[config.mk]
export PLATFORM = ihp-sg13g2
export DESIGN_NAME = serial_adder
export DESIGN_NICKNAME = d
export VERILOG_FILES = /design/src/rtl/serial_adder_pkg.sv /design/src/rtl/full_adder_cell.sv /design/src/rtl/serial_adder.sv
export SDC_FILE = /design/constraint.sdc
export NUM_CORES = 1
export LEC_CHECK = 0
export ABC_AREA = 1
export BUFFER_PORTS_ARGS = -buffer_cell sg13g2_buf_4
export CORE_MARGIN = 24
export CORE_UTILIZATION = 25
export DETAILED_ROUTE_END_ITERATION = 12
export PLACE_DENSITY = 0.51
export SLEW_MARGIN = 20
export SYNTH_ARGS = -nofsm -noshare
export SYNTH_HDL_FRONTEND = slang
export SYNTH_HIERARCHICAL = 1
export SYNTH_SLANG_ARGS = --single-unit
[constraint.sdc]
create_clock -name clk_i -period 2.68 [get_ports clk_i]
set_clock_uncertainty 0.05 [all_clocks]
set_input_delay 0 -clock clk_i [delete_from_list [all_inputs] [get_ports clk_i]]
set_output_delay 0 -clock clk_i [all_outputs]
set_load 0.02 [all_outputs]
[src/rtl/serial_adder_pkg.sv]
//------------------------------------------------------------------------------
// Module   : serial_adder_pkg
// Brief    : Shared types and constants for the bit-serial adder.
// Revision : 1.0 - initial release
//------------------------------------------------------------------------------
`default_nettype none

package serial_adder_pkg;

  // Default operand/result width; legal range is 2..32.
  localparam int WIDTH_DEFAULT = 8;

  // Controller states: waiting, shifting bits through the cell, result ready.
  typedef enum logic [1:0] {
    IDLE = 2'd0,
    RUN  = 2'd1,
    FIN  = 2'd2
  } state_e;

endpackage : serial_adder_pkg

`default_nettype wire

[src/rtl/full_adder_cell.sv]
//------------------------------------------------------------------------------
// Module   : full_adder_cell
// Brief    : Combinational 1-bit full adder used as the serial arithmetic core.
// Revision : 1.0 - initial release
//------------------------------------------------------------------------------
`default_nettype none

module full_adder_cell (
  input  logic a_i,
  input  logic b_i,
  input  logic cin_i,
  output logic s_o,
  output logic cout_o
);

  // Sum and majority-carry of the three input bits.
  always_comb begin
    s_o    = a_i ^ b_i ^ cin_i;
    cout_o = (a_i & b_i) | (a_i & cin_i) | (b_i & cin_i);
  end

endmodule : full_adder_cell

`default_nettype wire

[src/rtl/serial_adder.sv]
//------------------------------------------------------------------------------
// Module   : serial_adder
// Brief    : Bit-serial adder/subtractor, LSB first, one bit per clock through
//            a single full-adder cell and a 1-bit carry register.
// Revision : 1.0 - initial release
//------------------------------------------------------------------------------
`default_nettype none

module serial_adder
  import serial_adder_pkg::*;
#(
  parameter int WIDTH = WIDTH_DEFAULT
) (
  input  logic             clk_i,
  input  logic             n_reset_i,
  input  logic             start_i,
  input  logic [WIDTH-1:0] a_i,
  input  logic [WIDTH-1:0] b_i,
  input  logic             cin_i,
  input  logic             sub_i,
  output logic             busy_o,
  output logic             done_o,
  output logic [WIDTH-1:0] sum_o,
  output logic             cout_o,
  output logic             ovf_o
);

  localparam int CNT_W = $clog2(WIDTH) + 1;

  state_e             state_q, state_d;
  logic [CNT_W-1:0]   cnt_q, cnt_d;
  logic [WIDTH-1:0]   a_q, a_d;
  logic [WIDTH-1:0]   b_q, b_d;
  logic               carry_q, carry_d;
  logic [WIDTH-1:0]   sum_q, sum_d;
  logic               cout_q, cout_d;
  logic               ovf_q, ovf_d;

  logic               fa_s;
  logic               fa_c;
  logic               start_ok;
  logic               last_bit;

  // START is only honoured when no operation is in flight.
  assign start_ok = start_i && (state_q != RUN);
  assign last_bit = (state_q == RUN) && (cnt_q == CNT_W'(WIDTH - 1));

  full_adder_cell u_fa (
    .a_i    (a_q[0]),
    .b_i    (b_q[0]),
    .cin_i  (carry_q),
    .s_o    (fa_s),
    .cout_o (fa_c)
  );

  // State register; reset wins over any START sampled on the same edge.
  always_ff @(posedge clk_i) begin
    if (!n_reset_i) begin
      state_q <= IDLE;
    end else begin
      state_q <= state_d;
    end
  end

  // Next-state logic for the IDLE -> RUN -> FIN sequence.
  always_comb begin
    state_d = state_q;
    unique case (state_q)
      IDLE:    if (start_i) state_d = RUN;
      RUN:     if (last_bit) state_d = FIN;
      FIN:     state_d = start_i ? RUN : IDLE;
      default: state_d = IDLE;
    endcase
  end

  // Status outputs decoded from the current state.
  always_comb begin
    busy_o = (state_q == RUN);
    done_o = (state_q == FIN);
  end

  // Datapath next values: load on accept, shift one bit per RUN cycle.
  // The A register doubles as the partial-sum accumulator: each sum bit
  // enters at the MSB, so after WIDTH shifts it holds the full result.
  always_comb begin
    cnt_d   = cnt_q;
    a_d     = a_q;
    b_d     = b_q;
    carry_d = carry_q;
    sum_d   = sum_q;
    cout_d  = cout_q;
    ovf_d   = ovf_q;
    if (start_ok) begin
      cnt_d   = '0;
      a_d     = a_i;
      b_d     = sub_i ? ~b_i : b_i;
      carry_d = sub_i ? 1'b1 : cin_i;
    end else if (state_q == RUN) begin
      cnt_d   = cnt_q + CNT_W'(1);
      a_d     = {fa_s, a_q[WIDTH-1:1]};
      b_d     = {1'b0, b_q[WIDTH-1:1]};
      carry_d = fa_c;
      if (last_bit) begin
        cnt_d  = '0;
        sum_d  = {fa_s, a_q[WIDTH-1:1]};
        cout_d = fa_c;
        // carry_q here is the carry into the MSB.
        ovf_d  = carry_q ^ fa_c;
      end
    end
  end

  // Datapath registers and held result outputs.
  always_ff @(posedge clk_i) begin
    if (!n_reset_i) begin
      cnt_q   <= '0;
      a_q     <= '0;
      b_q     <= '0;
      carry_q <= 1'b0;
      sum_q   <= '0;
      cout_q  <= 1'b0;
      ovf_q   <= 1'b0;
    end else begin
      cnt_q   <= cnt_d;
      a_q     <= a_d;
      b_q     <= b_d;
      carry_q <= carry_d;
      sum_q   <= sum_d;
      cout_q  <= cout_d;
      ovf_q   <= ovf_d;
    end
  end

  assign sum_o  = sum_q;
  assign cout_o = cout_q;
  assign ovf_o  = ovf_q;

endmodule : serial_adder

`default_nettype wire
**Yosys cells after proc, flatten, opt, wreduce, memory -nomap -nowiden**

Index checks and enable logic that the tools add are counted.
W data, S select, Z words.

- $add $sub $neg: 1
- Equal/unequal tests: 6
- Multiplexer cells: 13
- Bitwise operators: 11
- Reductions and logical operators: 7

Operator list:

| operator | number |
|---|---|
| $mux W8 | 5 |
| $not A8 Y8 | 1 |
| $pmux W2 S3 | 1 |
| $add A4 B1 Y4 const B | 1 |
| $eq A4 B3 Y1 const B | 1 |
| $mux W1 | 4 |
| $mux W2 | 2 |
| $mux W4 | 1 |
| $ne A2 B1 Y1 const B | 2 |
| $and A1 B1 Y1 | 3 |
| $reduce_and A3 Y1 | 1 |
| $xor A1 B1 Y1 | 3 |
| $eq A2 B1 Y1 const B | 1 |
| $eq A2 B2 Y1 const B | 1 |
| $logic_and A1 B1 Y1 | 2 |
| $logic_not A2 Y1 | 1 |
| $ne A2 B2 Y1 const B | 1 |
| $not A1 Y1 | 2 |
| $or A1 B1 Y1 | 2 |
| $reduce_and A2 Y1 | 1 |
| $reduce_bool A2 Y1 | 1 |
| $reduce_or A2 Y1 | 1 |

- Flip-flop bits (word level): 33
- Output and inout bits: 12

**Depth between registers and ports, before layout**

Gate-level depths: netlist of run 1.

- Word-level depth: 5
- Gate-level depth with buffers: 8

**Hierarchy**

The synthesis of run 1 kept the hierarchy.

Modules (own cells, without submodules):

| module | instances | cells an instance | area an instance (µm²) | seq. area each (µm²) |
|---|---|---|---|---|
| serial_adder | 1 | 210 | 3068.2 | 1616.6 |
| full_adder_cell | 1 | 7 | 63.5 | 0.0 |

**Worst setup path before layout of run 1**

OpenSTA, ideal clock, no wires.

- Path kind: reg-to-reg
- Start: reg state_q[0]
- End: reg a_q[3]
- Library setup time: 0.122 ns
- Arrival: 0.756 ns
- Required time: 2.508 ns
- Slack: 1.752 ns
- Cell stages (with the launch flop): 8
- Path buffers: 1
- Clock period less this slack: 0.928 ns
- Cell sequence: dfrbpq_1 -> inv_1 -> nor2_2 -> buf_1 -> nand2_1 -> nand2_1 -> nor2_1 -> nor2_1

RTL lines:

| what | line | source |
|---|---|---|
| start: declaration | serial_adder.sv:30 | `state_e state_q, state_d;` |
| start signal: assignment | serial_adder.sv:61 | `state_q <= state_d;` |
| $eq A2 B1 Y1 | -- |  |
| via busy_o | serial_adder.sv:21 | `output logic busy_o,` |
| $reduce_bool A2 Y1 (no source line) | -- |  |
| end signal: assignment | serial_adder.sv:117 | `a_q <= '0;` |
| end signal: assignment | serial_adder.sv:125 | `a_q <= a_d;` |
| end: declaration | serial_adder.sv:32 | `logic [WIDTH-1:0] a_q, a_d;` |

The timed path passes the listed nets, and every way through them passes these cells.
A chain may end at the register's enable or synchronous reset.

**Final worst setup path of run 1**

- Start: reg state_q[1]
- End: reg b_q[6]

- Word-level cells in the longest chain between the ends: 3

RTL lines:

| what | line | source |
|---|---|---|
| $ne A2 B1 Y1 | serial_adder.sv:45 | `assign start_ok = start_i && (state_q != RUN);` |
| $logic_and A1 B1 Y1 | serial_adder.sv:45 |  |
| $mux W8 / $reduce_bool A2 Y1 (equally long branches) | -- |  |
| end signal: assignment | serial_adder.sv:118 | `b_q <= '0;` |
| end signal: assignment | serial_adder.sv:126 | `b_q <= b_d;` |
| end: declaration | serial_adder.sv:33 | `logic [WIDTH-1:0] b_q, b_d;` |

Parallel ways exist; a longest one is shown, timed or not.

==> flow_summary.ini, run 1 <==
[outcome]
outcome = finished, final reports clean

[timing]
post-route-period-util_pct = 43.0
final_max_slew_viol_count = 0
tns_ns = 0
worst_pin_slew_ns = 0.241
drv_fanout = 0
hold_viol_final = 0
fmax_ghz = 0.867
max_slew_margin_pct = 90.4
post-route-worst-setup-slack_ns = 1.53
finalCriticalPeriod_ns = 1.15
setup_viol = 0
rsz0062_at_grt = no

[detailed_routing]
vias = 1486
dr.pass1.iters = 4
drtAntennaViolNets = 0
wl_per_cell_um = 19.8
route.detailed.drc = 0
avgViaCountPerCell = 4.66
wirelength_mm = 6.31
drtIter0Drc = 58

[setup_path]
crit_path_start_kind = flop
crit_path_end = b_q[6]
rr_endpoint = b_q[6]
crit_top_cell = nand2_1
rrSetupSlack_ns = 1.53
crit_path_max_incr_delay_ns = 0.19
crit_path_end_kind = flop
r2r_start = state_q[1]
cp_top_family = simple AND/OR/NAND/NOR gates
arrival_ns = 1.22
startpoint = state_q[1]
crit_slowest_cell = dfrbpq_1
crit_path_max_fanout = 8
path_cells = inv_1 > nand2_2 > buf_1 > nand2_1 > buf_1 > nand2_1 > nand2_1 > nor2b_1 > nor2_1
critPathKind = flop to flop
cp_num_cells = 9
crit_required_ns = 2.75
path_buf_inv = 3
rr_worst_depth = 9

[synth]
ys_seq_area_share_pct = 51.6
synth_top_cells_by_area = dfrbpq_1 (52%), nand2_1 (14%), nor2_1 (9.3%)
synth_warnings = 4
synth_top_area_share_pct = 51.6
synth_cell_types = 18
synth_top_cell_by_area = dfrbpq_1
postSynthRegisterBits = 33
synth_cells = 217
syn_area_per_cell_um2 = 14.4
syn_area_mm2 = 0.00313

[die]
start_util_pct = 26.5
die_y_um = 160
ios = 33
core_area_mm2 = 0.0118
tap_cells = 0
die_w_um = 160
die-area_mm2 = 0.0256
rows = 28

[cells_and_area]
antenna_cells = 0
nFillCells = 790
final_cells = 319
syn2layout_area_growth_pct = 37.4
layout.nets = 335
post-route-cell-area_mm2 = 0.00430
layout_commonest_cell = nand2_1
final_cell_mix = nand2_1 (59), buf_4 (41), nor2_1 (40), dfrbpq_1 (33), tiehi (33)
drive_gt1_share_pct = 14.4

[clock_tree]
cts_tree = built
cts_setup_buffers = 0
path_clk_slew_ns = 0.04
cts.path.max_buffers = 2
cts_buffers = 9
clkLatencyLatePin_ns = 0.23
root_buffer = buf_4
htreeDepth = 3
clkSinkCount = 33

[global_routing]
grt_antenna_before_repair = 0
grt_use_total_pct = 3.58
grt_pass1_vias = 1615
grt_max_degree = 9
grt_overflow_total = 0
grt_pass1_wl_mm = 9.87

[power_and_ir_drop]
seqPwrFrac_pct = 65.3
p_comb_share_pct = 10.8
swShare_pct = 17.8
power_leakage_nw = 490
p_int_mw = 0.883
p_switching_mw = 0.192
p_clk_share_pct = 24.0
p_per_area_mw_per_mm2 = 250
ir_worst_vdd_mv = 10.4

[place]
port_buffers = 32
place_area_mm2 = 0.00386
hpwl_mm = 4.93
dp_cells = 286
place_ws_ns = 1.51
routabilityCongestion = 0.480

[min_path]
hp-class = primary input to flop

[flow_run]
drv_cap = 0
==> layer usage <==
layer / GRT usage, % / wire length, um
Metal4: 0 / 56
Metal5: 0 / 0
Metal2: 8.84 / 3600
Metal3: 5.80 / 2660
==> power groups by stage <==
stage	registers [mW]	logic (mW)	clock network, mW
after floorplan	0.707	0.0650	0
after detailed placement	0.710	0.0986	0
after global placement	0.710	0.0979	0
after global routing	0.704	0.131	0.290
after CTS	0.702	0.117	0.267
final	0.702	0.116	0.258
==> synth_stat cells <==
cell type,instances
nor2_1,40
nand2_2,2
nand3_1,19
dfrbpq_1,33
o21ai_1,7
or2_1,1
a21oi_1,4
xnor2_1,2
xor2_1,8
nand2_1,59
buf_2,1
tiehi,1
inv_1,8
nor2b_1,15
buf_1,7
nor3_1,6
nor2_2,3
buf_4,1
==> how the worst min path moves through the flow <==
stage	start	to	slack, ns	depth (start not counted)
after floorplan	b_i[7]	b_q[7]	0.11	3
after global placement	n_reset_i	carry_q	0.15	2
after detailed placement	n_reset_i	carry_q	0.15	2
after CTS	b_i[4]	b_q[4]	0.007	5
after global routing	b_i[3]	b_q[3]	0.02	5
final	b_i[4]	b_q[4]	0.02	5
==> registers in the layout, summed over array words and instances, names as in the netlist <==
name	flops
cout_o	1
carry_q	1
ovf_o	1
sum_o	8
b_q	8
state_q	2
cnt_q	4
a_q	8
==> cell type report <==
class                   instances  area (um2)  area share (%)
inverters                       8        43.5            1.01
repair buffers                 63         844            19.6
tie cells                      33         240            5.57
clock inverters                 7        38.1           0.886
clock buffers                   9         131            3.04
flip-flops and latches         33        1620            37.6
multi-input cells             166        1390            32.3
==> per-stage QoR <==
stage                     utilization [%]  hold slack (ns)  total power [mW]
after floorplan                         -            0.111             0.772
after global placement               32.6            0.146             0.808
after detailed placement             32.6            0.148             0.809
after CTS                            36.3          0.00703              1.09
after global routing                 36.3           0.0224              1.12
final                                36.3           0.0171              1.08
==> cells by family (layout without fill, tap and decap cells) <==
family,count (synthesis),in the layout,share of synthesized area (%)
AOI/OAI and AO/OA,11,11,3.19
xor gates and xnor gates,10,10,4.63
buffers and inverters,17,87,3.77
DFF,33,33,51.6
other,1,33,0.232
and+or+nand+nor,145,145,36.6
==> tightest hold or removal path: stages <==
cell and delay (ns):
buf_4 0.06, xor2_1 0.05, nand2_1 0.04, nor2b_1 0.09, nor2_1 0.03
==> what timing repair did <==
item / in CTS / in global routing
hold buffers: 17 / 0
endpoints found under the setup margin: 0 / 0
endpoints found under the hold margin: 18 / 0
resized for setup: 0 / 0
Note: power is estimated with default switching activity, not from simulation.
==> run 2, diff against run 1 <==
==> constraint.sdc (replaced) <==
create_clock -name clk_i -period 1.2 [get_ports clk_i]
set_clock_uncertainty 0.05 [all_clocks]
set_input_delay 0 -clock clk_i [delete_from_list [all_inputs] [get_ports clk_i]]
set_output_delay 0 -clock clk_i [all_outputs]
set_load 0.02 [all_outputs]
==> run 2 against run 1 <==
Sequential share of layout area shrank 0.47 points. Register-to-register slack lost 1.3 ns. Fmax increased by 14%. Clock power increased by 120%. Power is 120% higher. Count of clock-buffer cells in the layout is the same. Die area unchanged. Worst setup slack got worse by 1.3 ns. Critical path depth shrank 1. Via count rose by 2.0%. Critical endpoint is now carry_q. Sequential power is 120% higher.
==> flow_summary.ini, run 2 (synthesis results as in run 1) <==
[outcome]
outcome = finished, final reports clean

[detailed_routing]
highest_layer = Metal4
avgViaCountPerCell = 4.69
wl_metal2_mm = 3.63
dr_wl_metal3_mm = 2.71
drtIter0Drc = 57
vias = 1516
dr.pass1.iters = 4
wl_metal4_um = 63
route.detailed.drc = 0
wirelength_mm = 6.40
wl_per_cell_um = 19.8
drtAntennaViolNets = 0

[die]
ios = 33
rows = 28
core_area_mm2 = 0.0118
die_y_um = 160
die_w_um = 160
start_util_pct = 26.5
tap_cells = 0
die-area_mm2 = 0.0256

[setup_path]
crit_path_max_incr_delay_ns = 0.20
crit_path_start_kind = flop
arrival_ns = 1.07
path_cells = inv_1 > nor2_2 > buf_1 > buf_1 > nand2_1 > nand2_1 > nor2b_1 > nor2b_1
crit_slowest_cell = dfrbpq_1
crit_path_max_fanout = 7
crit_required_ns = 1.26
critPathKind = flop to flop
crit_path_end_kind = flop

[clock_tree]
clkSinkCount = 33
postCtsHoldBufs = 18
cts.path.max_buffers = 2
cts_resized = 0
htreeDepth = 3
cts_tree = built
cts_buffers = 9
root_buffer = buf_4
clkLatencyLatePin_ns = 0.23
path_clk_slew_ns = 0.04
cts_setup_buffers = 0

[cells_and_area]
antenna_cells = 0
syn2layout_area_growth_pct = 39.1
drive_gt1_share_pct = 14.6
final_cell_mix = nand2_1 (59), buf_4 (41), nor2_1 (40), dfrbpq_1 (33), tiehi (33)
layout.nets = 339
final_util_pct = 36.8
nFillCells = 787
layout_commonest_cell = nand2_1

[global_routing]
grt_overflow_total = 0
grt_pass1_wl_mm = 9.98
grt_antenna_before_repair = 0
grt_use_total_pct = 3.68
grt_pass1_vias = 1572
grt_max_degree = 9

[power_and_ir_drop]
power_leakage_nw = 487
p_per_area_mw_per_mm2 = 550
ir_worst_vdd_mv = 5.97

[timing]
post-route-period-util_pct = 84.4
drv_fanout = 0
final_max_slew_viol_count = 0
worst_pin_slew_ns = 0.196
fmax_ghz = 0.987
hold_viol_final = 0
tns_ns = 0
rsz0062_at_grt = no
post-route-worst-setup-slack_ns = 0.187
setup_viol = 0
fin_hold_ws_ns = 0.0336
max_slew_margin_pct = 92.2
finalCriticalPeriod_ns = 1.01

[place]
hpwl_mm = 5.07
place_ws_ns = 0.186
port_buffers = 32
routabilityCongestion = 0.477

[flow_run]
drv_cap = 0

[min_path]
hp-class = primary input to flop
[run 2: cell types whose count changed in the layout (fill, tap and decap cells not counted)]
cell and delta:
buf_1 +2, buf_8 +1, dlygate4sd3_1 +1
[run 2: report_power, final]
part | internal [mW] | switching (mW)
logic | 0.142 | 0.125
registers | 1.55 | 0.0236
clock network | 0.291 | 0.266
total | 1.98 | 0.415
[run 2: per-stage QoR]
step                      cells  power, mW  cell area [um2]
after global placement      289       1.81             3890
after floorplan             249       1.72             3360
after global routing        323       2.51             4360
after CTS                   323       2.42             4360
after detailed placement    289       1.81             3890
final                       323       2.40             4360
[run 2: final cells by class]
type                       count  area [um2]  share of cell area (%)
clock buffer                   9         131                    3.00
clock inverter                 7        38.1                   0.875
sequential                    33        1620                    37.1
inverter                       8        43.5                    1.00
timing repair buffer          67         898                    20.6
multi-input combinational    166        1390                    31.9
tie                           33         240                    5.50
[run 2: worst max-delay path, delay by kind of cell (launching register included)]
family	cells	cell delay, ns
buf+inv	3	0.37
simple gates	5	0.27
flops	1	0.20
[run 2: routing by layer]
layer / up-vias / global-route usage [%]
Metal1: 880 / -
Metal2: 626 / 9.47
Metal3: 10 / 5.67
Metal4: 0 / 0
Metal5: - / 0
[run 2: worst paths after layout]
kind              start        to  slack [ns]  depth (start not counted)
min              b_i[3]    b_q[3]        0.03                          5
max reg2reg  state_q[0]   carry_q        0.19                          8
min reg2reg    cnt_q[3]  cnt_q[3]        0.23                          2
max          state_q[0]   carry_q        0.19                          8
==> run 3, diff against run 2 <==
--- a/config.mk
+++ b/config.mk
@@ -10,7 +10,7 @@
 export CORE_MARGIN = 24
 export CORE_UTILIZATION = 25
 export DETAILED_ROUTE_END_ITERATION = 12
-export PLACE_DENSITY = 0.51
+export PLACE_DENSITY = 0.52
 export SLEW_MARGIN = 20
 export SYNTH_ARGS = -nofsm -noshare
 export SYNTH_HDL_FRONTEND = slang
==> constraint.sdc (replaced) <==
create_clock -name clk_i -period 0.9 [get_ports clk_i]
set_clock_uncertainty 0.05 [all_clocks]
set_input_delay 0 -clock clk_i [delete_from_list [all_inputs] [get_ports clk_i]]
set_output_delay 0 -clock clk_i [all_outputs]
set_load 0.02 [all_outputs]
==> run 3 against run 2 <==
Sequential share of layout area fell by 2.4 points. Combinational power up 54%. Cell area grew 7.7%. Power up 37%. Fmax is 13% higher. Largest cell class unchanged. Sequential power is 33% higher. First-iteration DRC count shrank 30%.
==> flow_summary.ini, run 3 (synthesis results as in run 1) <==
[cells_and_area]
final_cells = 339
final_cell_mix = buf_4 (45), nand2_1 (40), nor2_1 (35), tiehi (33), dfrbpq_1 (27)
syn2layout_area_growth_pct = 49.9
antenna_cells = 0
seq_area_mm2 = 0.00163
drive_gt1_share_pct = 27.7
nFillCells = 777
layout.nets = 355
layout_commonest_cell = buf_4
multi_input_area_mm2 = 0.00148

[power_and_ir_drop]
ir_worst_vdd_mv = 15.1
total_power_mw = 3.29
p_per_area_mw_per_mm2 = 701
power_leakage_nw = 469

[die]
die_w_um = 160
core_area_mm2 = 0.0118
ios = 33
tap_cells = 0
die-area_mm2 = 0.0256
rows = 28
start_util_pct = 26.5
die_y_um = 160

[detailed_routing]
avgViaCountPerCell = 4.68
dr.pass1.iters = 3
drtIter0Drc = 40
drtAntennaViolNets = 0
vias = 1588
wirelength_mm = 6.79
route.detailed.drc = 0
wl_per_cell_um = 20.0

[global_routing]
grt_antenna_before_repair = 0
grt_pass1_vias = 1708
grt_overflow_total = 0
grt_use_total_pct = 3.77
grt_pass1_wl_mm = 10.5
grt_max_degree = 9
grt_use_metal4_pct = 0
grt.metal3_usage_pct = 6.19
grt-busiest-layer = Metal2
grtUsagemetal2_pct = 9.21

[timing]
fmax_ghz = 1.11
finalCriticalPeriod_ns = 0.898
hold_viol_final = 0
setup_viol = 0
tns_ns = 0
rsz0062_at_grt = yes
fin_hold_ws_ns = 0.00613
max_slew_margin_pct = 92.7
post-route-period-util_pct = 99.8
final_max_slew_viol_count = 0
worst_pin_slew_ns = 0.183
post-route-worst-setup-slack_ns = 0.00151
drv_fanout = 0

[setup_path]
rrSetupSlack_ns = 0.002
crit_path_start_kind = flop
crit_required_ns = 0.96
arrival_ns = 0.96
critPathKind = flop to flop
crit_path_end_kind = flop
crit_path_max_fanout = 3

[min_path]
hp-class = primary input to flop

[clock_tree]
clkSinkCount = 33
htreeDepth = 3
cts_buffers = 9
clkLatencyLatePin_ns = 0.23
root_buffer = buf_4
path_clk_slew_ns = 0.04
cts.path.max_buffers = 2
cts_tree = built

[place]
routabilityCongestion = 0.485
place_ws_ns = -0.0354
port_buffers = 32
dp_cells = 301
hpwl_mm = 5.07

[flow_run]
drv_cap = 0

[outcome]
outcome = finished, final reports clean
-- run 3: per-stage QoR --
stage                     util [%]  cell area (um2)
after global placement        33.8             4000
after detailed placement      33.8             4000
final                         39.7             4690
after global routing          39.7             4690
after CTS                     37.9             4490
after floorplan                  -             3370
-- run 3: layout make-up --
class	instances	area share, %
clock buffer	9	2.78
clock inverter	7	0.812
inverter	8	1.01
multi-input combinational	166	31.6
sequential	33	34.7
tie	33	5.10
timing repair buffer	83	24.0
-- run 3: path summary, 6_finish.rpt --
path                            startpoint  endpoint  depth (start not counted)
worst max-delay path              cnt_q[1]  sum_o[2]                          7
worst min-delay path               start_i    a_q[3]                          5
worst max register to register    cnt_q[1]  sum_o[2]                          7
worst min register to register    sum_o[4]  sum_o[4]                          2
-- run 3: layer usage --
| layer | wire [um] | vias up |
|---|---|---|
| Metal5 | 0 | - |
| Metal4 | 2 | 0 |
| Metal1 | - | 916 |
| Metal2 | 3790 | 670 |
| Metal3 | 3000 | 2 |
-- run 3: repair_timing --
action                                  4_1_cts  5_1_grt
endpoints found under the hold margin        16        0
resized for setup                             3       46
setup buffers                                 0        3
hold buffers                                 19        0
pin swaps                                     0        9
endpoints found under the setup margin       15       32
-- run 3: power by group --
| part | internal [mW] | switching (mW) |
|---|---|---|
| sequential | 2.06 | 0.0289 |
| clock | 0.390 | 0.393 |
| combinational | 0.225 | 0.187 |
-- run 3: worst max-delay path, stage by stage, from the launching register on --
cell and delay [ns]:
dfrbpq_2 0.19, nand2_2 0.06, nor2_2 0.08, nand2_2 0.10
nor2_2 0.09, buf_2 0.11, nand2_1 0.06, nand2_1 0.03
